This run uses the ASAP7 PDK with modified .lib files. The gates' delay, capacitance and power values were changed, so the results differ from those of the original ASAP7. The other PDK files (.lef, .gds, wire RC) are unchanged.

## config.mk

```make
export PLATFORM = asap7
export DESIGN_NAME = sample_scheduler
export DESIGN_NICKNAME = d
export VERILOG_FILES = /design/src/rtl/sample_sched_pkg.sv /design/src/rtl/sample_tick_gen.sv /design/src/rtl/sample_scheduler.sv
export SDC_FILE = /design/constraint.sdc
export NUM_CORES = 1
export LEC_CHECK = 0
export BC_NLDM_LIB_FILES = /design/modified/asap7sc7p5t_AO_RVT_FF_nldm_211120.lib /design/modified/asap7sc7p5t_INVBUF_RVT_FF_nldm_220122.lib /design/modified/asap7sc7p5t_OA_RVT_FF_nldm_211120.lib /design/modified/asap7sc7p5t_SIMPLE_RVT_FF_nldm_211120.lib /design/modified/asap7sc7p5t_SEQ_RVT_FF_nldm_220123.lib
export BUFFER_PORTS_ARGS = -buffer_cell BUFx2_ASAP7_75t_R
export CORE_ASPECT_RATIO = 1.2
export CORE_MARGIN = 3
export CORE_UTILIZATION = 45
export CORNER = BC
export CTS_CLUSTER_DIAMETER = 10
export DETAILED_ROUTE_END_ITERATION = 12
export GPL_ROUTABILITY_DRIVEN = 0
export PLACE_DENSITY = 0.64
export SLEW_MARGIN = 25
export SYNTH_ARGS = -nofsm -noshare
export SYNTH_HDL_FRONTEND = slang
export SYNTH_SLANG_ARGS = --single-unit
```

## constraint.sdc

```tcl
# times in ps, capacitances in fF
create_clock -name clk -period 430 [get_ports clk]
set_input_delay 43 -clock clk [delete_from_list [all_inputs] [get_ports clk]]
set_output_delay 43 -clock clk [all_outputs]
set_load 1 [all_outputs]
```

## src/rtl/sample_sched_pkg.sv

```systemverilog
// Shared types and constants for the ADC sample scheduler.
// Optional build macro: SAMPLE_SCHED_OVERRUN_CNT_EN (see sample_scheduler).
package sample_sched_pkg;

    typedef enum logic [1:0] {
        IDLE,
        RUN,
        FLUSH
    } sched_state_t;

    localparam int DIV_RESET = 14;
    localparam int OVR_CNT_W = 16;

endpackage

```

## src/rtl/sample_tick_gen.sv

```systemverilog
// Conversion tick counter: counts 0..period, tick in the terminal cycle.
// Build macro SAMPLE_SCHED_OVERRUN_CNT_EN has no effect here.
module sample_tick_gen #(
    parameter int W = 12
) (
    input  logic         clk,
    input  logic         rst,
    input  logic         en,
    input  logic         clr,
    input  logic [W-1:0] period,
    output logic         tick
);

    logic [W-1:0] cnt_q;
    logic [W-1:0] cnt_d;

    assign tick = en && (cnt_q == period);

    always_comb begin
        cnt_d = cnt_q;
        if (clr) begin
            cnt_d = '0;
        end else if (en) begin
            cnt_d = tick ? '0 : cnt_q + W'(1);
        end
    end

    always_ff @(posedge clk or posedge rst) begin
        if (rst) begin
            cnt_q <= '0;
        end else begin
            cnt_q <= cnt_d;
        end
    end

endmodule

```

## src/rtl/sample_scheduler.sv

```systemverilog
// Paces ADC conversions, frames samples, and restarts frames on divider changes.
// Define SAMPLE_SCHED_OVERRUN_CNT_EN to add the saturating overrun_cnt output.
module sample_scheduler
    import sample_sched_pkg::*;
#(
    parameter int DIV_WIDTH  = 12,
    parameter int DATA_WIDTH = 12,
    parameter int FRAME_LEN  = 1024,
    parameter int TIMEOUT    = 64
) (
    input  logic                  clk,
    input  logic                  rst,
    input  logic [DIV_WIDTH-1:0]  div_in,
    input  logic                  stable,
    input  logic                  frame_req,
    output logic                  adc_start,
    input  logic                  adc_done,
    input  logic [DATA_WIDTH-1:0] adc_data,
    output logic [DATA_WIDTH-1:0] sample_data,
    output logic                  sample_valid,
    input  logic                  sample_ready,
    output logic                  sample_last,
    output logic                  frame_abort,
    output logic                  busy,
    output logic                  overrun,
`ifdef SAMPLE_SCHED_OVERRUN_CNT_EN
    output logic [OVR_CNT_W-1:0]  overrun_cnt,
`endif
    output logic [DIV_WIDTH-1:0]  div_active
);

    localparam int CNT_W = $clog2(FRAME_LEN);
    localparam int TMO_W = $clog2(TIMEOUT + 1);

    sched_state_t          state_q, state_d;
    logic [DIV_WIDTH-1:0]  div_q, div_d;
    logic [DIV_WIDTH-1:0]  div_pend_q, div_pend_d;
    logic                  pend_q, pend_d;
    logic [CNT_W-1:0]      cnt_q, cnt_d;
    logic [DATA_WIDTH-1:0] data_q, data_d;
    logic                  valid_q, valid_d;
    logic                  ovr_q, ovr_d;
    logic                  abort_q, abort_d;
    logic                  outst_q, outst_d;
    logic [TMO_W-1:0]      tmo_q, tmo_d;

    logic tick;
    logic tick_en;
    logic tick_clr;
    logic hs;
    logic last;
    logic done_last;
    logic flush_go;
    logic drop;

    assign hs        = valid_q && sample_ready;
    assign last      = valid_q && (cnt_q == CNT_W'(FRAME_LEN - 1));
    assign done_last = hs && last;
    assign flush_go  = (state_q == RUN) && tick && pend_q;
    assign tick_en   = (state_q == RUN);
    assign tick_clr  = (state_q != RUN) || done_last;

    // A pending divider change steals the wrap strobe so no conversion spans rates.
    assign adc_start = (state_q == RUN) && tick && !pend_q && !done_last;

    sample_tick_gen #(
        .W(DIV_WIDTH)
    ) u_tick (
        .clk   (clk),
        .rst   (rst),
        .en    (tick_en),
        .clr   (tick_clr),
        .period(div_q),
        .tick  (tick)
    );

    always_comb begin
        state_d    = state_q;
        div_d      = div_q;
        div_pend_d = div_pend_q;
        pend_d     = pend_q;
        cnt_d      = cnt_q;
        data_d     = data_q;
        valid_d    = valid_q;
        abort_d    = 1'b0;
        outst_d    = outst_q;
        tmo_d      = '0;
        drop       = 1'b0;

        if (hs) begin
            valid_d = 1'b0;
        end
        if (adc_start) begin
            outst_d = 1'b1;
        end else if (adc_done) begin
            outst_d = 1'b0;
        end

        unique case (state_q)
            IDLE: begin
                if (!stable) begin
                    div_d  = div_in;
                    pend_d = 1'b0;
                end
                if (frame_req) begin
                    state_d = RUN;
                    cnt_d   = '0;
                end
            end
            RUN: begin
                if (hs) begin
                    cnt_d = cnt_q + CNT_W'(1);
                end
                if (!stable) begin
                    div_pend_d = div_in;
                    pend_d     = 1'b1;
                end
                if (adc_done && !done_last) begin
                    if (!valid_q || hs) begin
                        data_d  = adc_data;
                        valid_d = 1'b1;
                    end else begin
                        drop = 1'b1;
                    end
                end
                if (done_last) begin
                    state_d = IDLE;
                    if (pend_d) begin
                        div_d  = div_pend_d;
                        pend_d = 1'b0;
                    end
                end else if (flush_go) begin
                    state_d = FLUSH;
                end
            end
            FLUSH: begin
                if (!stable) begin
                    div_pend_d = div_in;
                end
                tmo_d = (tmo_q == TMO_W'(TIMEOUT)) ? tmo_q : tmo_q + TMO_W'(1);
                if ((!outst_q || tmo_q >= TMO_W'(TIMEOUT - 1)) && !valid_q) begin
                    state_d = RUN;
                    div_d   = div_pend_d;
                    pend_d  = 1'b0;
                    cnt_d   = '0;
                    abort_d = 1'b1;
                    outst_d = 1'b0;
                end
            end
            default: begin
                state_d = IDLE;
            end
        endcase

        ovr_d = ovr_q || drop;
    end

    always_ff @(posedge clk or posedge rst) begin
        if (rst) begin
            state_q    <= IDLE;
            div_q      <= DIV_WIDTH'(DIV_RESET);
            div_pend_q <= DIV_WIDTH'(DIV_RESET);
            pend_q     <= 1'b0;
            cnt_q      <= '0;
            data_q     <= '0;
            valid_q    <= 1'b0;
            ovr_q      <= 1'b0;
            abort_q    <= 1'b0;
            outst_q    <= 1'b0;
            tmo_q      <= '0;
        end else begin
            state_q    <= state_d;
            div_q      <= div_d;
            div_pend_q <= div_pend_d;
            pend_q     <= pend_d;
            cnt_q      <= cnt_d;
            data_q     <= data_d;
            valid_q    <= valid_d;
            ovr_q      <= ovr_d;
            abort_q    <= abort_d;
            outst_q    <= outst_d;
            tmo_q      <= tmo_d;
        end
    end

`ifdef SAMPLE_SCHED_OVERRUN_CNT_EN
    logic [OVR_CNT_W-1:0] ovr_cnt_q, ovr_cnt_d;

    always_comb begin
        ovr_cnt_d = ovr_cnt_q;
        if (drop && (ovr_cnt_q != '1)) begin
            ovr_cnt_d = ovr_cnt_q + OVR_CNT_W'(1);
        end
    end

    always_ff @(posedge clk or posedge rst) begin
        if (rst) begin
            ovr_cnt_q <= '0;
        end else begin
            ovr_cnt_q <= ovr_cnt_d;
        end
    end

    assign overrun_cnt = ovr_cnt_q;
`endif

    assign sample_data  = data_q;
    assign sample_valid = valid_q;
    assign sample_last  = last;
    assign frame_abort  = abort_q;
    assign busy         = (state_q != IDLE);
    assign overrun      = ovr_q;
    assign div_active   = div_q;

endmodule

```

## asap7_excerpts/config.mk

```make
# Some lines of asap7/config.mk
# A value set with ?= is a default, which the design's own settings replace.
export DONT_USE_CELLS          = *x1p*_ASAP7* *xp*_ASAP7*
export DONT_USE_CELLS          += SDF* ICG*
export IO_PLACER_H             ?= M4
export IO_PLACER_V             ?= M5
export MIN_ROUTING_LAYER       ?= M2
export MIN_CLK_ROUTING_LAYER   ?= M4
export MAX_ROUTING_LAYER       ?= M7
```

## asap7_excerpts/tech.lef

```lef
# Some lines of asap7/lef/asap7_tech_1x_201209.lef
LAYER M2
  TYPE ROUTING ;
  DIRECTION HORIZONTAL ;
  WIDTH 0.018 ;
  PITCH 0.045 0.036 ;
END M2
LAYER M3
  TYPE ROUTING ;
  DIRECTION VERTICAL ;
  PITCH 0.036 ;
  WIDTH 0.018 ;
END M3
LAYER M4
  TYPE ROUTING ;
  DIRECTION HORIZONTAL ;
  PITCH 0.048 ;
  WIDTH 0.024 ;
END M4
LAYER M5
  TYPE ROUTING ;
  DIRECTION VERTICAL ;
  PITCH 0.048 ;
  WIDTH 0.024 ;
END M5
LAYER M6
  TYPE ROUTING ;
  DIRECTION HORIZONTAL ;
  PITCH 0.064 ;
  WIDTH 0.032 ;
END M6
LAYER M7
  TYPE ROUTING ;
  DIRECTION VERTICAL ;
  PITCH 0.064 ;
  WIDTH 0.032 ;
  TYPE ROUTING ;
  DIRECTION VERTICAL ;
END M7
# Some lines of asap7/lef/asap7sc7p5t_28_R_1x_220121a.lef
SITE asap7sc7p5t
  CLASS CORE ;
  SIZE 0.054 BY 0.270 ;
END asap7sc7p5t
```

## asap7_excerpts/setRC.tcl

```tcl
# Some lines of asap7/setRC.tcl
# Resistance in kohm and capacitance in fF, per um of wire. Final timing uses extracted values instead.
set_layer_rc -layer M2 -resistance 4.62311E-02 -capacitance 1.84542E-01
set_layer_rc -layer M3 -resistance 3.63251E-02 -capacitance 1.53955E-01
set_layer_rc -layer M4 -resistance 2.03083E-02 -capacitance 1.89434E-01
set_layer_rc -layer M5 -resistance 1.93005E-02 -capacitance 1.71593E-01
set_layer_rc -layer M6 -resistance 1.18619E-02 -capacitance 1.76146E-01
set_layer_rc -layer M7 -resistance 1.25311E-02 -capacitance 1.47030E-01
set_wire_rc -signal -resistance 3.23151E-02 -capacitance 1.73323E-01
set_wire_rc -clock -resistance 5.13971E-02 -capacitance 1.44549E-01
```

## asap7_excerpts/modified/cells.lib

```liberty
/* Modified .lib (not the original ASAP7 values) */
/* An excerpt, not the whole library; the values are the modified ones that the flow read. Cells:
   for some kinds of gate, the type with the most total area after synthesis (run 1). Some cells of
   the worst setup path after synthesis (run 1) are included. Delay tables are given for some arcs
   of that path, cut to the rows and columns near its slews and loads. Further tables are examples,
   with their first few index points only. All files have the units and conditions of the first.
   Everything else is left out. */
/* /design/modified/asap7sc7p5t_AO_RVT_FF_nldm_211120.lib (modified) */
library (asap7sc7p5t_AO_RVT_FF_nldm_211120) {
  delay_model : table_lookup;
  capacitive_load_unit (1,ff);
  leakage_power_unit : "1pW";
  time_unit : "1ps";
  voltage_unit : "1V";
  nom_voltage : 0.77;
  lu_table_template (delay_template_7x7_x1) {
    variable_1 : input_net_transition;
    variable_2 : total_output_net_capacitance;
  }
  cell (AO211x2_ASAP7_75t_R) {
    area : 0.23328;
    pin (Y) {
      direction : output;
      function : "(A1 * A2) + (B) + (C)";
      timing () {
        related_pin : "A1";
        timing_sense : positive_unate;
        timing_type : combinational;
        cell_rise (delay_template_7x7_x1) {
          index_1 ("20, 40, 80");
          index_2 ("2.88, 5.76");
          values ( \
            "49.1761, 57.3123", \
            "58.3885, 66.5903", \
            "71.7338, 79.9519" \
          );
        }
      }
    }
    pin (A1) {
      direction : input;
      capacitance : 0.969069;
    }
    pin (A2) {
      direction : input;
      capacitance : 0.918283;
    }
    pin (B) {
      direction : input;
      capacitance : 0.87667;
    }
    pin (C) {
      direction : input;
      capacitance : 0.915743;
    }
  }
  cell (AO21x1_ASAP7_75t_R) {
    area : 0.08748;
    leakage_power () {
      value : 60.6912;
    }
    pin (Y) {
      direction : output;
      function : "(A1 * A2) + (B)";
    }
    pin (A1) {
      direction : input;
      capacitance : 0.601408;
    }
    pin (A2) {
      direction : input;
      capacitance : 0.615148;
    }
    pin (B) {
      direction : input;
      capacitance : 0.615429;
    }
  }
}
/* /design/modified/asap7sc7p5t_INVBUF_RVT_FF_nldm_220122.lib (modified) */
library (asap7sc7p5t_INVBUF_RVT_FF_nldm_211120) {
  lu_table_template (delay_template_7x7_x1) {
    variable_1 : input_net_transition;
    variable_2 : total_output_net_capacitance;
  }
  cell (BUFx2_ASAP7_75t_R) {
    area : 0.0729;
    leakage_power () {
      value : 67.8433;
    }
    pin (Y) {
      direction : output;
      function : "A";
      timing () {
        related_pin : "A";
        timing_sense : positive_unate;
        timing_type : combinational;
        cell_rise (delay_template_7x7_x1) {
          index_1 ("20, 40, 80");
          index_2 ("2.88, 5.76, 11.52, 23.04");
          values ( \
            "19.4002, 23.4934, 31.2509, 46.5124", \
            "23.184, 27.2907, 35.1222, 50.3904", \
            "28.1015, 32.3042, 40.0777, 55.4388" \
          );
        }
      }
    }
    pin (A) {
      direction : input;
      capacitance : 0.519338;
    }
  }
  cell (INVx1_ASAP7_75t_R) {
    area : 0.04374;
    leakage_power () {
      value : 18.9174;
    }
    pin (Y) {
      direction : output;
      function : "!A";
      timing () {
        related_pin : "A";
        timing_sense : negative_unate;
        timing_type : combinational;
        cell_rise (delay_template_7x7_x1) {
          index_1 ("5, 10");
          index_2 ("0.72, 1.44, 2.88");
          values ( \
            "7.97949, 11.0136, 16.9548", \
            "10.2503, 13.5972, 19.5117" \
          );
        }
      }
    }
    pin (A) {
      direction : input;
      capacitance : 0.752088;
    }
  }
}
/* /design/modified/asap7sc7p5t_OA_RVT_FF_nldm_211120.lib (modified) */
library (asap7sc7p5t_OA_RVT_FF_nldm_211120) {
  lu_table_template (delay_template_7x7_x1) {
    variable_1 : input_net_transition;
    variable_2 : total_output_net_capacitance;
  }
  cell (OA21x2_ASAP7_75t_R) {
    area : 0.10206;
    leakage_power () {
      value : 52.0929;
    }
    pin (Y) {
      direction : output;
      function : "(A1 * B) + (A2 * B)";
      timing () {
        related_pin : "A2";
        timing_sense : positive_unate;
        timing_type : combinational;
        cell_rise (delay_template_7x7_x1) {
          index_1 ("20, 40, 80");
          index_2 ("1.44, 2.88");
          values ( \
            "33.8079, 38.2396", \
            "40.3351, 44.8824", \
            "48.9806, 53.6032" \
          );
        }
      }
    }
    pin (A1) {
      direction : input;
      capacitance : 0.612173;
    }
    pin (A2) {
      direction : input;
      capacitance : 0.642005;
    }
    pin (B) {
      direction : input;
      capacitance : 0.629958;
    }
  }
}
/* /design/modified/asap7sc7p5t_SIMPLE_RVT_FF_nldm_211120.lib (modified) */
library (asap7sc7p5t_SIMPLE_RVT_FF_nldm_250407) {
  lu_table_template (delay_template_7x7) {
    variable_1 : input_net_transition;
    variable_2 : total_output_net_capacitance;
  }
  power_lut_template (power_template_7x7) {
    variable_1 : input_transition_time;
    variable_2 : total_output_net_capacitance;
  }
  cell (AND3x1_ASAP7_75t_R) {
    area : 0.08748;
    cell_leakage_power : 33.5308;
    leakage_power () {
      value : 33.5308;
    }
    pin (Y) {
      direction : output;
      function : "(A * B * C)";
      timing () {
        related_pin : "A";
        timing_sense : positive_unate;
        timing_type : combinational;
        cell_rise (delay_template_7x7) {
          index_1 ("5, 10, 20");
          index_2 ("0.72, 1.44");
          values ( \
            "20.2033, 23.4869", \
            "21.814, 25.0793", \
            "25.0067, 28.2891" \
          );
        }
      }
    }
    pin (A) {
      direction : input;
      capacitance : 0.712121;
    }
    pin (B) {
      direction : input;
      capacitance : 0.667567;
    }
    pin (C) {
      direction : input;
      capacitance : 0.703505;
    }
  }
  cell (NAND2x1_ASAP7_75t_R) {
    area : 0.08748;
    cell_leakage_power : 32.8603;
    leakage_power () {
      value : 32.8603;
    }
    pin (Y) {
      direction : output;
      function : "(!A) + (!B)";
      timing () {
        related_pin : "A";
        timing_sense : negative_unate;
        timing_type : combinational;
        cell_rise (delay_template_7x7) {
          index_1 ("5, 10");
          index_2 ("0.72, 1.44, 2.88");
          values ( \
            "8.22024, 10.3426, 14.4683", \
            "9.95762, 12.0927, 16.2464" \
          );
        }
      }
      internal_power () {
        related_pin : "B";
        rise_power (power_template_7x7) {
          index_1 ("5, 10");
          index_2 ("0.72, 1.44");
          values ( \
            "0.165755, 0.181224", \
            "0.151178, 0.164599" \
          );
        }
      }
    }
    pin (A) {
      direction : input;
      capacitance : 1.02503;
    }
    pin (B) {
      direction : input;
      capacitance : 1.02652;
    }
  }
  cell (NOR2x1_ASAP7_75t_R) {
    area : 0.08748;
    cell_leakage_power : 24.3126;
    leakage_power () {
      value : 24.3126;
    }
    pin (Y) {
      direction : output;
      function : "(!A * !B)";
    }
    pin (A) {
      direction : input;
      capacitance : 0.904235;
    }
    pin (B) {
      direction : input;
      capacitance : 0.916478;
    }
  }
  cell (NOR2x2_ASAP7_75t_R) {
    area : 0.1458;
    pin (Y) {
      direction : output;
      function : "(!A * !B)";
      timing () {
        related_pin : "A";
        timing_sense : negative_unate;
        timing_type : combinational;
        cell_rise (delay_template_7x7) {
          index_1 ("5, 10, 20");
          index_2 ("2.88, 5.76");
          values ( \
            "13.4872, 19.2853", \
            "15.4413, 21.2746", \
            "18.434, 24.9078" \
          );
        }
      }
    }
    pin (A) {
      direction : input;
      capacitance : 1.7499;
    }
    pin (B) {
      direction : input;
      capacitance : 1.84806;
    }
  }
  cell (OR2x2_ASAP7_75t_R) {
    area : 0.08748;
    cell_leakage_power : 69.4194;
    leakage_power () {
      value : 69.4194;
    }
    pin (Y) {
      direction : output;
      function : "(A) + (B)";
    }
    pin (A) {
      direction : input;
      capacitance : 0.453554;
    }
    pin (B) {
      direction : input;
      capacitance : 0.451913;
    }
  }
  cell (OR5x1_ASAP7_75t_R) {
    area : 0.11664;
    pin (Y) {
      direction : output;
      function : "(A) + (B) + (C) + (D) + (E)";
      timing () {
        related_pin : "C";
        timing_sense : positive_unate;
        timing_type : combinational;
        cell_fall (delay_template_7x7) {
          index_1 ("40, 80, 160");
          index_2 ("0.72, 1.44, 2.88");
          values ( \
            "38.2423, 41.6983, 47.2476", \
            "43.5185, 47.0549, 52.7969", \
            "52.3181, 56.0609, 61.9986" \
          );
        }
      }
    }
    pin (A) {
      direction : input;
      capacitance : 0.448199;
    }
    pin (B) {
      direction : input;
      capacitance : 0.412758;
    }
    pin (C) {
      direction : input;
      capacitance : 0.411174;
    }
    pin (D) {
      direction : input;
      capacitance : 0.411495;
    }
    pin (E) {
      direction : input;
      capacitance : 0.443703;
    }
  }
  cell (TIEHIx1_ASAP7_75t_R) {
    area : 0.04374;
    cell_leakage_power : 0.579447;
    leakage_power () {
      value : 0.579447;
    }
    pin (H) {
      direction : output;
      function : "1";
    }
  }
  cell (XNOR2x2_ASAP7_75t_R) {
    area : 0.16038;
    cell_leakage_power : 57.1151;
    leakage_power () {
      value : 57.1151;
    }
    pin (Y) {
      direction : output;
      function : "(A * B) + (!A * !B)";
      timing () {
        related_pin : "A";
        timing_sense : non_unate;
        timing_type : combinational;
        cell_rise (delay_template_7x7) {
          index_1 ("5, 10");
          index_2 ("1.44, 2.88, 5.76");
          values ( \
            "31.3103, 34.7341, 40.881", \
            "33.055, 36.4869, 42.6276" \
          );
        }
      }
      internal_power () {
        related_pin : "B";
        rise_power (power_template_7x7) {
          index_1 ("5, 10, 20");
          index_2 ("1.44, 2.88");
          values ( \
            "1.38376, 1.4056", \
            "1.37054, 1.39107", \
            "1.36253, 1.38347" \
          );
        }
      }
    }
    pin (A) {
      direction : input;
      capacitance : 1.07142;
    }
    pin (B) {
      direction : input;
      capacitance : 1.0042;
    }
  }
}
/* /design/modified/asap7sc7p5t_SEQ_RVT_FF_nldm_220123.lib (modified) */
library (asap7sc7p5t_SEQ_RVT_FF_nldm_220123) {
  lu_table_template (delay_template_7x7) {
    variable_1 : input_net_transition;
    variable_2 : total_output_net_capacitance;
  }
  power_lut_template (passive_power_template_7x1) {
    variable_1 : input_transition_time;
  }
  cell (DFFASRHQNx1_ASAP7_75t_R) {
    area : 0.37908;
    leakage_power () {
      value : 104.869;
    }
    pin (QN) {
      direction : output;
      function : "IQN";
      timing () {
        related_pin : "CLK";
        timing_sense : non_unate;
        timing_type : rising_edge;
        cell_fall (delay_template_7x7) {
          index_1 ("5, 10");
          index_2 ("2.88, 5.76, 11.52");
          values ( \
            "63.589, 76.6903, 97.819", \
            "65.6805, 78.7779, 99.9057" \
          );
        }
      }
    }
    pin (CLK) {
      direction : input;
      capacitance : 0.472963;
      internal_power () {
        when : "(!D * !RESETN * !SETN * !QN)";
        rise_power (passive_power_template_7x1) {
          index_1 ("5, 10, 20");
          values ( \
            "0.24084, 0.237355, 0.23398" \
          );
        }
      }
    }
    pin (D) {
      direction : input;
      capacitance : 0.586023;
    }
    pin (RESETN) {
      direction : input;
      capacitance : 0.754734;
    }
    pin (SETN) {
      direction : input;
      capacitance : 1.09459;
    }
    ff (IQN,IQNN) {
      clear : "!SETN";
      clocked_on : "CLK";
      next_state : "!D";
      preset : "!RESETN";
    }
  }
}
```

(results with the modified .lib)
Word-level counts from Yosys, hierarchy flattened
Cells that the tools add are included.
{"block": "totals", "ff_bits": 72, "in_bits": 30, "elab_cells": 97}
{"block": "op_classes", "add_sub_neg": 3, "magnitude_cmp": 1, "eq_ne": 14, "mux": 39, "reduce_logical": 28}
{"op": "$mux 12", "count": 8}
{"op": "$pmux 12 s3", "count": 1}
{"op": "$mux 10", "count": 3}
{"op": "$pmux 10 s3", "count": 1}
{"op": "$mux 1", "count": 18}
{"op": "$mux 7", "count": 2}
{"op": "$ne 2x2->1 const B", "count": 7}
{"op": "$add 12x1->12 const B", "count": 1}
{"op": "$eq 12x12->1", "count": 1}
{"op": "$add 10x1->10 const B", "count": 1}
{"op": "$eq 10x10->1 const B", "count": 1}
{"op": "$logic_and 1x1->1", "count": 10}
{"op": "$reduce_and 3->1", "count": 3}
{"op": "$mux 2", "count": 4}
{"op": "$add 7x1->7 const B", "count": 1}
{"op": "$eq 7x7->1 const B", "count": 1}
{"op": "$ge 7x6->1 const B", "count": 1}
{"op": "$pmux 2 s3", "count": 1}
{"op": "$reduce_and 5->1", "count": 1}
{"op": "$logic_not 1->1", "count": 4}
{"op": "$logic_or 1x1->1", "count": 4}
{"op": "$reduce_and 4->1", "count": 1}
{"op": "$reduce_bool 2->1", "count": 2}
{"op": "$ne 3x3->1 const B", "count": 1}
{"op": "7 further kinds", "count": 7}

Depth between registers and ports, before layout
Gate-level depths: netlist (run 1).
{"block": "logic_depth", "ltp_word": 8, "mapped_depth": 7, "depth_no_buf": 5}

Hierarchy
A second synthesis (run 1) with hierarchy kept.
{"block": "hier_totals", "hier_cells": 411, "area_unflattened_um2": 59.924}
{"mod": "sample_scheduler", "n_inst": 1, "cells_per_inst": 313, "area_per_inst_um2": 46.321, "seq_area_each_um2": 22.745}
{"mod": "sample_tick_gen", "n_inst": 1, "cells_per_inst": 98, "area_per_inst_um2": 13.603, "seq_area_each_um2": 4.549}

Least setup slack after synthesis (run 1)
Ideal clock, no wire load.
{"block": "synth_timing", "path_kind": "reg2reg", "start": "register cnt_q[2]", "end": "register data_q[0], in the netlist sample_data[0]", "setup_ps": 20.5, "t_arrival_ps": 265.9, "t_required_ps": 409.5, "slack_ps": 143.6, "path_stages_with_launch": 7, "path_buffers": 2, "synth_period_minus_slack_ps": 286.4, "cell_sequence": "DFFASRHQNx1 > OR5x1 > BUFx2 > NOR2x2 > AO211x2 > BUFx2 > OA21x2"}
{"block": "synth_via", "elab_chain_len": 6}
{"item": "from (decl)", "line": "sample_scheduler.sv:39", "source": "logic [CNT_W-1:0] cnt_q, cnt_d;"}
{"item": "from (signal assigned)", "line": "sample_scheduler.sv:176", "source": "cnt_q <= cnt_d;"}
{"item": "$eq 10x10->1", "line": "sample_scheduler.sv:57", "source": "assign last = valid_q && (cnt_q == CNT_W'(FRAME_LEN - 1));"}
{"item": "$logic_and 1x1->1", "line": "sample_scheduler.sv:57"}
{"item": "$logic_and 1x1->1", "line": "sample_scheduler.sv:58", "source": "assign done_last = hs && last;"}
{"item": "$logic_not 1->1", "line": "sample_scheduler.sv:118", "source": "if (adc_done && !done_last) begin"}
{"item": "$logic_and 1x1->1", "line": "sample_scheduler.sv:118"}
{"item": "$reduce_and 3->1 (no source line)"}
{"item": "to (signal assigned)", "line": "sample_scheduler.sv:177", "source": "data_q <= data_d;"}
{"item": "to (decl)", "line": "sample_scheduler.sv:40", "source": "logic [DATA_WIDTH-1:0] data_q, data_d;"}
Every way passes these cells.
A chain may end at the register's enable or synchronous reset.

Worst setup path in the final report (run 1)
{"block": "layout_timing", "start": "register state_q[0]", "end": "output adc_start"}
{"block": "layout_via", "elab_chain_len": 5}
{"item": "from (decl)", "line": "sample_scheduler.sv:35", "source": "sched_state_t state_q, state_d;"}
{"item": "from (signal assigned)", "line": "sample_scheduler.sv:172", "source": "state_q <= state_d;"}
{"item": "$eq 2x1->1 *", "line": "sample_scheduler.sv:60, sample_scheduler.sv:64"}
{"item": "$logic_and 1x1->1", "line": "sample_tick_gen.sv:17", "source": "assign tick = en && (cnt_q == period);"}
{"item": "$logic_and 1x1->1 * (3 in series)", "line": "sample_scheduler.sv:64", "source": "assign adc_start = (state_q == RUN) && tick && !pend_q && !done_last;"}
{"item": "to (decl)", "line": "sample_scheduler.sv:16", "source": "output logic adc_start,"}
Mark *: on every way between the ends. The rest lies on a longest branch, timed or not.

The excerpt's cells in the synthesized netlist (run 1)
{"lib_cell": "DFFASRHQNx1", "count": 72, "area_um2": 27.294}
{"lib_cell": "NAND2x1", "count": 40, "area_um2": 3.499}
{"lib_cell": "XNOR2x2", "count": 12, "area_um2": 1.925}
{"lib_cell": "AND3x1", "count": 21, "area_um2": 1.837}
{"lib_cell": "INVx1", "count": 42, "area_um2": 1.837}
{"lib_cell": "OR2x2", "count": 20, "area_um2": 1.750}
{"lib_cell": "OA21x2", "count": 17, "area_um2": 1.735}
{"lib_cell": "AO21x1", "count": 19, "area_um2": 1.662}
{"lib_cell": "NOR2x1", "count": 16, "area_um2": 1.400}
{"lib_cell": "BUFx2", "count": 13, "area_um2": 0.948}
{"lib_cell": "OR5x1", "count": 5, "area_um2": 0.583}
{"lib_cell": "AO211x2", "count": 1, "area_um2": 0.233}
{"lib_cell": "NOR2x2", "count": 1, "area_um2": 0.146}
{"lib_cell": "TIEHIx1", "count": 1, "area_um2": 0.044}
{"lib_cell": "other types (16)", "count": 107, "area_um2": 11.504}
{"lib_cell": "total", "count": 387, "area_um2": 56.395}

Slew, load and delay along the worst setup path after synthesis (run 1)
Ideal clock, no wire load.
{"block": "synth_path_start", "path_kind": "reg2reg", "launch_clock_arrival_ps": 0.0}
{"lib_cell": "DFFASRHQNx1", "arc": "CLK->QN", "edge_in_out": "rise->fall", "in_slew_ps": 0.0, "load_fF": 4.47, "cell_delay_ps": 68.7, "out_arrival_ps": 68.7}
{"lib_cell": "OR5x1", "arc": "C->Y", "edge_in_out": "fall->fall", "in_slew_ps": 46.7, "load_fF": 0.52, "cell_delay_ps": 38.2, "out_arrival_ps": 106.9}
{"lib_cell": "BUFx2", "arc": "A->Y", "edge_in_out": "fall->fall", "in_slew_ps": 11.5, "load_fF": 5.55, "cell_delay_ps": 21.2, "out_arrival_ps": 128.1}
{"lib_cell": "NOR2x2", "arc": "A->Y", "edge_in_out": "fall->rise", "in_slew_ps": 16.8, "load_fF": 3.77, "cell_delay_ps": 19.4, "out_arrival_ps": 147.5}
{"lib_cell": "AO211x2", "arc": "A1->Y", "edge_in_out": "rise->rise", "in_slew_ps": 26.4, "load_fF": 5.24, "cell_delay_ps": 58.8, "out_arrival_ps": 206.3}
{"lib_cell": "BUFx2", "arc": "A->Y", "edge_in_out": "rise->rise", "in_slew_ps": 36.8, "load_fF": 6.42, "cell_delay_ps": 27.6, "out_arrival_ps": 233.9}
{"lib_cell": "OA21x2", "arc": "A2->Y", "edge_in_out": "rise->rise", "in_slew_ps": 22.5, "load_fF": 0.59, "cell_delay_ps": 32.0, "out_arrival_ps": 265.9}
{"block": "synth_capture", "t_arrival_ps": 265.9, "t_required_ps": 409.5, "slack_ps": 143.6}

(results with the modified .lib)
==> impl_results.md, run 1 <==
- CP cell instances: INVx2 -> AND2x2 -> AND3x1 -> AND4x1 -> BUFx2
- WL M3: just under 600 microns
- Unrepaired setup endpoints after global routing: no
- Largest cells by area after synthesis: DFFASRHQNx1 (48%), NAND2x1 (6.2%), XNOR2x2 (3.4%)
- Post-Syn Area: 56.4 sq um
- FF-to-FF Start: cnt_q[2]
- Core Area: 121 sq um
- PwrDens: 7080 nW/um^2
- Worst EP required: 387 ps
- Die area: 296 sq um
- Die width: 16.2 microns
- Row cnt: 44
- Final Hold Slack: 12.8 ps
- WS Path Type: register to output port
- Startpoint types: register
- DR vias: 3812
- Num ports: 60
- Layout cell share with drive strength beyond 1: 31.4%
- Run status: finished, final reports clean
- Hold Path Class: input pin to register
- Post-route clock period utilization: between 70% and 80%
- Syn_area_per_cell: 0.146 sq um
- Peak Freq: just under 3000 MHz
- # Max-Cap Violations: 0
- Final WS setup: 88.2 ps
- Worst-Skew Late Latency: between 40 and 50 ps
- DRC viols: 0
- Synth cell count leaders: DFFASRHQNx1 (72), INVx1 (42), NAND2x1 (40), AND3x1 (21), OR2x2 (20)
- CTS-repair resized insts: 0
- Total grt overflow: 0
- Total Routed Length: between 1000 and 1500 microns
- CTS Buf Count: 9
- Layout Nets: 548
- Critical path's top delay family: simple AND/OR/NAND/NOR gates
- Ys flop type: DFFASRHQNx1
- CP bufs+invs: 2
- Input/output buffers: 59
- CTS H-Tree Depth: 3
- Vias in the first global route: around 3700
- GRT Total Usage: 4.87%
- Layout area overhead: 19.6%
- Vias per inst: 6.25
- Clock Sinks: 72
- Yosys reg bits: 72
- DRT antenna net count: 0
- Final setup violation count: 0
- Synth async-reset ratio: 100%
- Diodes inserted: 0
- Cells after Synth: roughly 390
- Finished Layout Cells: 610
- RR Endpoint: sample_data[5]
- Final Hold Vio Count: 0
- Largest net degree at the start of global routing: 39
- Max stage delay on crit path: between 80 and 90 ps
- Worst path slowest cell: DFFASRHQNx1
- Reg2reg setup slack: 90 ps
- Longest Clk Path Bufs: 2
- Critical path arrival: 299 ps
- Slew margin rel.: 39.9%
- M4 WL post-DR: approximately 120 microns
- Dpl hpwl: just over 900 microns
- Worst setup path end: adc_start
- Fin crit period: 342 ps
- Slew Limit Fails: 0
- Leading area contributor after synthesis: DFFASRHQNx1
- Worst vdd ir: approximately 3 mV
- TNS Setup: 0 ps
- CTS root buf: BUFx4
- Worst reg-to-reg path cell count: 4
- Starting density of the core: 46.8%
- Worst-Margin Slew: 192 ps
- Skew final: 2.84 ps
- Die Y: 18.3 microns
- # placed instances: 595
- Critical Path Stages: 5
- Iteration count of the initial detailed-routing pass: 3
- Post-synth cell types: 30
- Post-synth top area share: 48.4%
- Top-count cell post-synth: DFFASRHQNx1
- Wire per inst: 1.96 microns
- Setup WS pre-CTS: 94.7 ps
- Worst-path fanout max: 10
- Crit. Startpoint: state_q[0]
- M2 WL: 450 microns
- Worst setup EP type: output port
- Initial DRC Count: 82
- Post-synthesis sequential area ratio: 48.4%
- # hold bufs at CTS: 0
- Synth warn: 1
- Post-CTS Setup Inserts: 0
- Finished Core Util: 55.9%
- First-pass GRT wire length: around 1900 microns
- Leak pwr: ~21 nW
- CTS clk-pin slew, worst paths: 16 ps
- CTS tree: done
- Fillers: 675
## cell families after synthesis
kind of cell              count (synthesis)  share of synthesized area (%)
and+or+nand+nor                         161                           26.2
DFF                                      72                           48.4
AOI/OAI and AO/OA                        73                           14.3
xor gates and xnor gates                 18                           5.12
other                                     1                         0.0776
buffers and inverters                    62                           5.92
## worst min path at each step
stage | endpoint | slack, ps | startpoint | cells past startpoint
global route | overrun | 10 | sample_ready | 3
detailed placement | overrun | 49 | overrun | 1
finish | overrun | 13 | sample_ready | 3
global placement | overrun | 49 | overrun | 1
floorplan | overrun | 45 | sample_ready | 2
CTS | overrun | 11 | sample_ready | 3
## worst min-delay path, stage by stage
cell and delay [ps]:
BUFx2 14, OR4x1 13, NAND2x1 6
## placed cells by master, fill, tap and decap left out, types with 2 or more instances in the layout
cell type,n
BUFx4f,2
AND3x1,21
BUFx3,8
OR3x1,13
OAI21x1,13
AO21x1,19
OA211x2,2
BUFx4,9
DFFASRHQNx1,72
AND4x1,16
XOR2x2,6
INVx1,41
INVx2,5
NAND2x1,40
AND2x2,18
TIEHIx1,72
AOI211x1,2
BUFx2,60
OR4x1,9
OA21x2,17
OR5x1,5
AO32x1,3
AOI21x1,14
NOR2x1,16
XNOR2x2,12
OR2x2,20
## flip-flops by register name, indices dropped and copies added, names as in the netlist
signal	cells
cnt_q	10
div_active	12
div_pend_q	12
frame_abort	1
outst_q	1
overrun	1
pend_q	1
sample_data	12
sample_valid	1
state_q	2
tmo_q	7
u_tick.cnt_q	12
## power by group
part | internal, W | switching (W)
logic | 0.0000583 | 0.0000634
clock network | 0.0000676 | 0.0000848
registers | 0.000172 | 0.0000319
## routing by layer
| metal | part of all wire (%) | GRT usage [%] | vias to the layer above |
|---|---|---|---|
| M6 | 0 | 0 | 0 |
| M3 | 49 | 9.37 | 158 |
| M4 | 9.9 | 2.61 | 34 |
| M5 | 3.8 | 1.61 | 0 |
| M7 | 0 | 0 | - |
| M2 | 38 | 10.2 | 2139 |
| M1 | - | - | 1481 |
## stage by stage
step                      total power [W]  instance area, sq um
after global routing             0.000498                  67.5
final                            0.000478                  67.5
after floorplan                  0.000306                  59.5
after CTS                        0.000481                  67.5
after detailed placement         0.000330                  65.7
after global placement           0.000327                  65.7
## final cells by class
class,count,area [sq um],share of cell area [%]
clock inverter,2,0.117,0.173
sequential,72,27.3,40.4
tap,88,2.57,3.80
multi-input combinational,252,25.7,38.1
clock buffer,13,1.66,2.46
inverter,44,1.97,2.92
tie,72,3.15,4.67
timing repair buffer,67,5.00,7.41
(Power assumes the default switching activity.)
==> run 2: changes to the inputs <==
==> constraint.sdc (replaced) <==
# times in ps, capacitances in fF
create_clock -name clk -period 340 [get_ports clk]
set_input_delay 34 -clock clk [delete_from_list [all_inputs] [get_ports clk]]
set_output_delay 34 -clock clk [all_outputs]
set_load 1 [all_outputs]
(results with the modified .lib)
==> run 2 against run 1 <==
Register-to-register slack got worse by 80 ps. Cell count up 1.5%. Count of clock-buffer cells in the layout is the same. Die area did not move. First-iteration DRC count rose by 4.9%. Largest power group unchanged. Utilization rose by 0.30 points. Critical path depth is 1 higher. Setup slack worse by 78 ps. Non-clock buffer count rose by 8.
==> impl_results.md, run 2 (synthesized netlist as in run 1, its figures left out) <==
- Run status: finished, final reports clean
- Largest net degree at the start of global routing: 34 (-13%)
- Final setup violation count: 0 (unchanged)
- GRT Total Usage: 4.83% (-0.042 points)
- PwrDens: 8560 nW/um^2 (+21%)
- Layout Nets: 556 (+1.5%)
- Die width: 16.2 microns (unchanged)
- Unrepaired setup endpoints after global routing: no
- Worst setup EP type: register
- Register area: 27.3 sq um (unchanged)
- # placed instances: 599 (+0.67%)
- Total grt overflow: 0 (unchanged)
- Worst EP required: 368 ps (-19 ps)
- Starting density of the core: 46.8% (unchanged)
- Row cnt: 44 (unchanged)
- Worst reg-to-reg path cell count: 6 (+2)
- Wire per inst: 1.89 microns (-3.1%)
- Leak pwr: 21.5 nW (+2.0%)
- Skew final: 2.69 ps (-0.152 ps)
- Num ports: 60 (unchanged)
- Layout cell share with drive strength beyond 1: 32.6% (+1.2 points)
- CTS H-Tree Depth: 3 (unchanged)
- Initial DRC Count: 86 (+4.9%)
- Fillers: 710 (+5.2%)
- Layout area overhead: 20.3%
- Die Y: 18.3 microns (unchanged)
- CTS tree: done
- TNS Setup: 0 ps (unchanged)
- Finished Core Util: 56.3% (+0.30 points)
- Multi-input gate area: 25.7 sq um (unchanged)
- CTS Buf Count: 9 (unchanged)
- Finished Layout Cells: 619 (+1.5%)
- DRC viols: 0 (unchanged)
- Final Hold Vio Count: 0 (unchanged)
- Die area: 296 sq um (unchanged)
- Hold Path Class: input pin to register
- Slew margin rel.: 69.5% (+30 points)
- WS Path Type: register to register
- CTS-repair resized insts: 0 (unchanged)
- Worst vdd ir: 3.69 mV (+27%)
- # Max-Cap Violations: 0 (unchanged)
- Slew Limit Fails: 0 (unchanged)
- Vias per inst: 6.12 (-2.0%)
- Critical path arrival: 358 ps (+59 ps)
- Worst-path fanout max: 8 (-2)
- Peak Freq: 3030 MHz
- Hold Path Cell Cnt: 3 (unchanged)
- Worst-Margin Slew: 97.6 ps (-94.9 ps)
- DR vias: 3791 (-0.55%)
- CTS root buf: BUFx4
- CTS clk-pin slew, worst paths: 16 ps (about the same)
- Diodes inserted: 0 (unchanged)
- Most frequent cells in the layout: DFFASRHQNx1 (72), TIEHIx1 (72), BUFx2 (63)
- Iteration count of the initial detailed-routing pass: 4 (+1)
- Post-route clock period utilization: a little over nine tenths
- Dpl hpwl: 919 microns (+0.49%)
- Startpoint types: register
- Total Routed Length: 1170 microns (-1.7%)
- Fin crit period: 330 ps
- Vias in the first global route: 3610 (-1.4%)
- DRT antenna net count: 0 (unchanged)
- Input/output buffers: 59 (unchanged)
- Worst-Skew Late Latency: 46 ps (about the same)
- First-pass GRT wire length: 1850 microns (-1.6%)
- Core Area: 121 sq um (unchanged)
- Clock Sinks: 72 (unchanged)
- Longest Clk Path Bufs: 2 (unchanged)
-- run 2: cell types whose count changed in the layout (fill, tap and decap cells not counted), sizes merged --
cell	delta
INV	+1
BUF	+8
-- run 2: power breakdown --
part / leakage (nW) / total (W) / internal (W) / switching, W
Sequential: 4.63 / 0.000253 / 0.000217 / 0.0000359
Clock: 0.780 / 0.000167 / 0.0000601 / 0.000106
Combinational: 16.1 / 0.000162 / 0.0000765 / 0.0000851
-- run 2: path summary, 6_finish.rpt --
| path | startpoint | end | slack (ps) |
|---|---|---|---|
| min in group asynchronous | rst | div_pend_q[6] | 9 |
| worst max-delay path | tmo_q[0] | div_active[6] | 10 |
| worst min register to register | overrun | overrun | 50 |
| worst max register to register | tmo_q[0] | div_active[6] | 10 |
| worst min-delay path | sample_ready | overrun | 7 |
| max in group asynchronous | rst | div_active[3] | 237 |
-- run 2: timing repair --
| action | 4_1_cts | 5_1_grt |
|---|---|---|
| hold endpoints to repair | 12 | 0 |
| setup buffers | 0 | 3 |
| endpoints found under the setup margin | 0 | 1 |
| hold buffers | 1 | 0 |
-- run 2: layer usage --
metal  global-route usage (%)  wire length (microns)
M7                          0                      0
M6                          0                      0
M5                       2.26                     66
M4                       2.66                    120
M3                       9.03                    556
M2                       9.76                    431
-- run 2: cell type report --
| cell class | instances | share of cell area [%] |
|---|---|---|
| clock inverter | 3 | 0.301 |
| clock buffer | 13 | 1.85 |
| multi-input combinational | 252 | 37.9 |
| timing repair buffer | 75 | 8.38 |
| sequential | 72 | 40.2 |
| tie | 72 | 4.64 |
| inverter | 44 | 2.90 |
| tap | 88 | 3.78 |
-- run 2: per-stage QoR --
step                hold WS (ps)  total power [W]  worst slack (ps)  area (sq um)
detailed placement          49.2         0.000420              14.4          66.0
finish                      6.63         0.000581              9.96          67.8
CTS                         4.09         0.000586              8.42          67.6
floorplan                   35.7         0.000387              2.92          59.5
global route                3.57         0.000609             0.820          67.8
global placement            48.7         0.000417              15.5          66.0
-- run 2: critical path, cell delays in order, from the launching register on --
cell	delay, ps
DFFASRHQNx1	74
OR5x1	55
OA211x2	57
OAI21x1	43
BUFx3	27
AO21x1	25
OA21x2	29
==> run 3: changes to the inputs <==
--- a/config.mk
+++ b/config.mk
@@ -9,12 +9,12 @@
 export BUFFER_PORTS_ARGS = -buffer_cell BUFx2_ASAP7_75t_R
 export CORE_ASPECT_RATIO = 1.2
 export CORE_MARGIN = 3
-export CORE_UTILIZATION = 45
+export CORE_UTILIZATION = 58
 export CORNER = BC
 export CTS_CLUSTER_DIAMETER = 10
 export DETAILED_ROUTE_END_ITERATION = 12
 export GPL_ROUTABILITY_DRIVEN = 0
-export PLACE_DENSITY = 0.64
+export PLACE_DENSITY = 0.79
 export SLEW_MARGIN = 25
 export SYNTH_ARGS = -nofsm -noshare
 export SYNTH_HDL_FRONTEND = slang
(results with the modified .lib)
==> run 3 against run 2 <==
Critical path type is now register to output port. Die area down 15%. Largest power group unchanged. Register-to-register slack better by 13 ps. Count of clock-buffer cells in the layout down 1. Sequential share of layout area up 0.21 points. Non-clock buffer count up 3. Sequential power about the same. Maximum frequency up 2.3%. Critical endpoint is now adc_start.
==> impl_results.md, run 3 (synthesized netlist as in run 1, its figures left out) <==
- Hold Path Class: input pin to register
- Peak Freq: 3100 MHz (+2.3%)
- Initial DRC Count: 119 (+38%)
- CTS Buf Count: 9 (unchanged)
- Num ports: 60 (unchanged)
- Clock Sinks: 72 (unchanged)
- Final Hold Vio Count: 0 (unchanged)
- CTS H-Tree Depth: 3 (unchanged)
- Worst setup EP type: output port
- Fillers: 554 (-22%)
- Largest net degree at the start of global routing: 34 (unchanged)
- Multi-input gate area: 25.7 sq um (unchanged)
- Post-route clock period utilization: 94.8% (-2.2 points)
- Reg2reg setup slack: 23 ps (+13 ps)
- Vias in the first global route: 3589 (-0.58%)
- First-pass GRT wire length: 1800 microns (-3.0%)
- DRC viols: 0 (unchanged)
- Unrepaired setup endpoints after global routing: no
- Worst vdd ir: 2.84 mV (-23%)
- Starting density of the core: 59.7% (+13 points)
- CTS tree: done
- Iteration count of the initial detailed-routing pass: 2 (-2)
- Die Y: 16.8 microns (-8.0%)
- Worst-Margin Slew: 91.7 ps (-5.91 ps)
- Die width: 15.0 microns (-7.5%)
- Total Routed Length: 1160 microns (-1.5%)
- Fin crit period: 322 ps (-7.55 ps)
- TNS Setup: 0 ps (unchanged)
- Row cnt: 39 (-11%)
- Startpoint types: register
- GRT Total Usage: 5.49% (+0.66 points)
- Final Hold Slack: 6.47 ps (-0.161 ps)
- Dpl hpwl: 903 microns (-1.8%)
- Worst-path fanout max: 10 (+2)
- Layout Nets: 559 (+0.54%)
- Layout cell share with drive strength beyond 1: 33.0% (+0.38 points)
- Skew final: 4.38 ps (+1.69 ps)
- Register area: 27.3 sq um (unchanged)
- Diodes inserted: 0 (unchanged)
- Final setup violation count: 0 (unchanged)
- Total grt overflow: 0 (unchanged)
- CTS clk-pin slew, worst paths: 25 ps (+9 ps)
- Slew margin rel.: 71.4% (+1.8 points)
- Worst-Skew Late Latency: 46 ps (about the same)
- Core Area: 94.4 sq um (-22%)
- # Max-Cap Violations: 0 (unchanged)
- Critical path arrival: 288 ps (-70 ps)
- Input/output buffers: 59 (unchanged)
- Slew Limit Fails: 0 (unchanged)
- CTS root buf: BUFx2
- DRT antenna net count: 0 (unchanged)
- Worst EP required: 306 ps (-62 ps)
- DR vias: 3890 (+2.6%)
- CTS-repair resized insts: 0 (unchanged)
- Wire per inst: 1.89 microns (-0.41%)
- Vias per inst: 6.36 (+3.8%)
- WS Path Type: register to output port
- Run status: finished, final reports clean
- Die area: 252 sq um (-15%)
- Layout area overhead: 19.7%
- PwrDens: 8250 nW/um^2 (-3.6%)
- Most frequent cells in the layout: BUFx2 (72), DFFASRHQNx1 (72), TIEHIx1 (72)
- Longest Clk Path Bufs: 2 (unchanged)
- Leak pwr: 21.5 nW (-0.12%)
==> run 3: path summary, 6_finish.rpt <==
path,startpoint,cells past startpoint,endpoint
worst max-delay path,state_q[0],5,adc_start
worst min-delay path,adc_data[10],2,sample_data[10]
worst max register to register,tmo_q[2],6,div_active[6]
worst min register to register,overrun,1,overrun
max in group asynchronous,rst,4,div_active[3]
min in group asynchronous,rst,3,div_pend_q[6]
==> run 3: area by class of cell <==
type	count	area share, %
inverter	44	2.92
timing repair buffer	78	8.79
sequential	72	40.4
tie	72	4.67
multi-input combinational	252	38.1
clock inverter	4	0.346
clock buffer	12	1.36
tap	78	3.37
==> run 3: what timing repair did <==
| item | CTS | global route |
|---|---|---|
| setup endpoints to repair | 0 | 1 |
| setup buffers | 0 | 4 |
| hold buffers | 2 | 0 |
| hold endpoints to repair | 12 | 0 |
==> run 3: metal layers <==
layer	vias to the layer above	GRT usage (%)	wire length, microns
M5	0	1.83	45
M7	-	0	0
M6	0	0	0
M1	1504	-	-
M2	2133	11.0	397
M4	46	2.71	116
M3	207	11.2	596
==> run 3: critical path, cell delays in order (launching register included) <==
cell	delay [ps]
DFFASRHQNx1	83
INVx2	35
AND2x2	39
AND3x1	33
AND4x1	34
BUFx2	17
==> run 3: power breakdown <==
part           switching, W  internal (W)  total [W]  leakage (nW)
sequential        0.0000363      0.000216   0.000252          4.63
clock              0.000104     0.0000378   0.000142         0.517
combinational     0.0000865     0.0000767   0.000163          16.3
total              0.000227      0.000330   0.000557          21.5
==> run 3: per-stage QoR <==
step	worst slack, ps	utilization (%)	instances	power (W)	instance area (sq um)
after floorplan	2.92	-	458	0.000387	59.5
after global placement	36.4	69.8	590	0.000416	65.8
after detailed placement	33.6	69.8	590	0.000420	65.8
after CTS	4.92	71.1	608	0.000559	67.1
after global routing	5.60	71.5	612	0.000581	67.5
final	17.5	71.5	612	0.000557	67.5
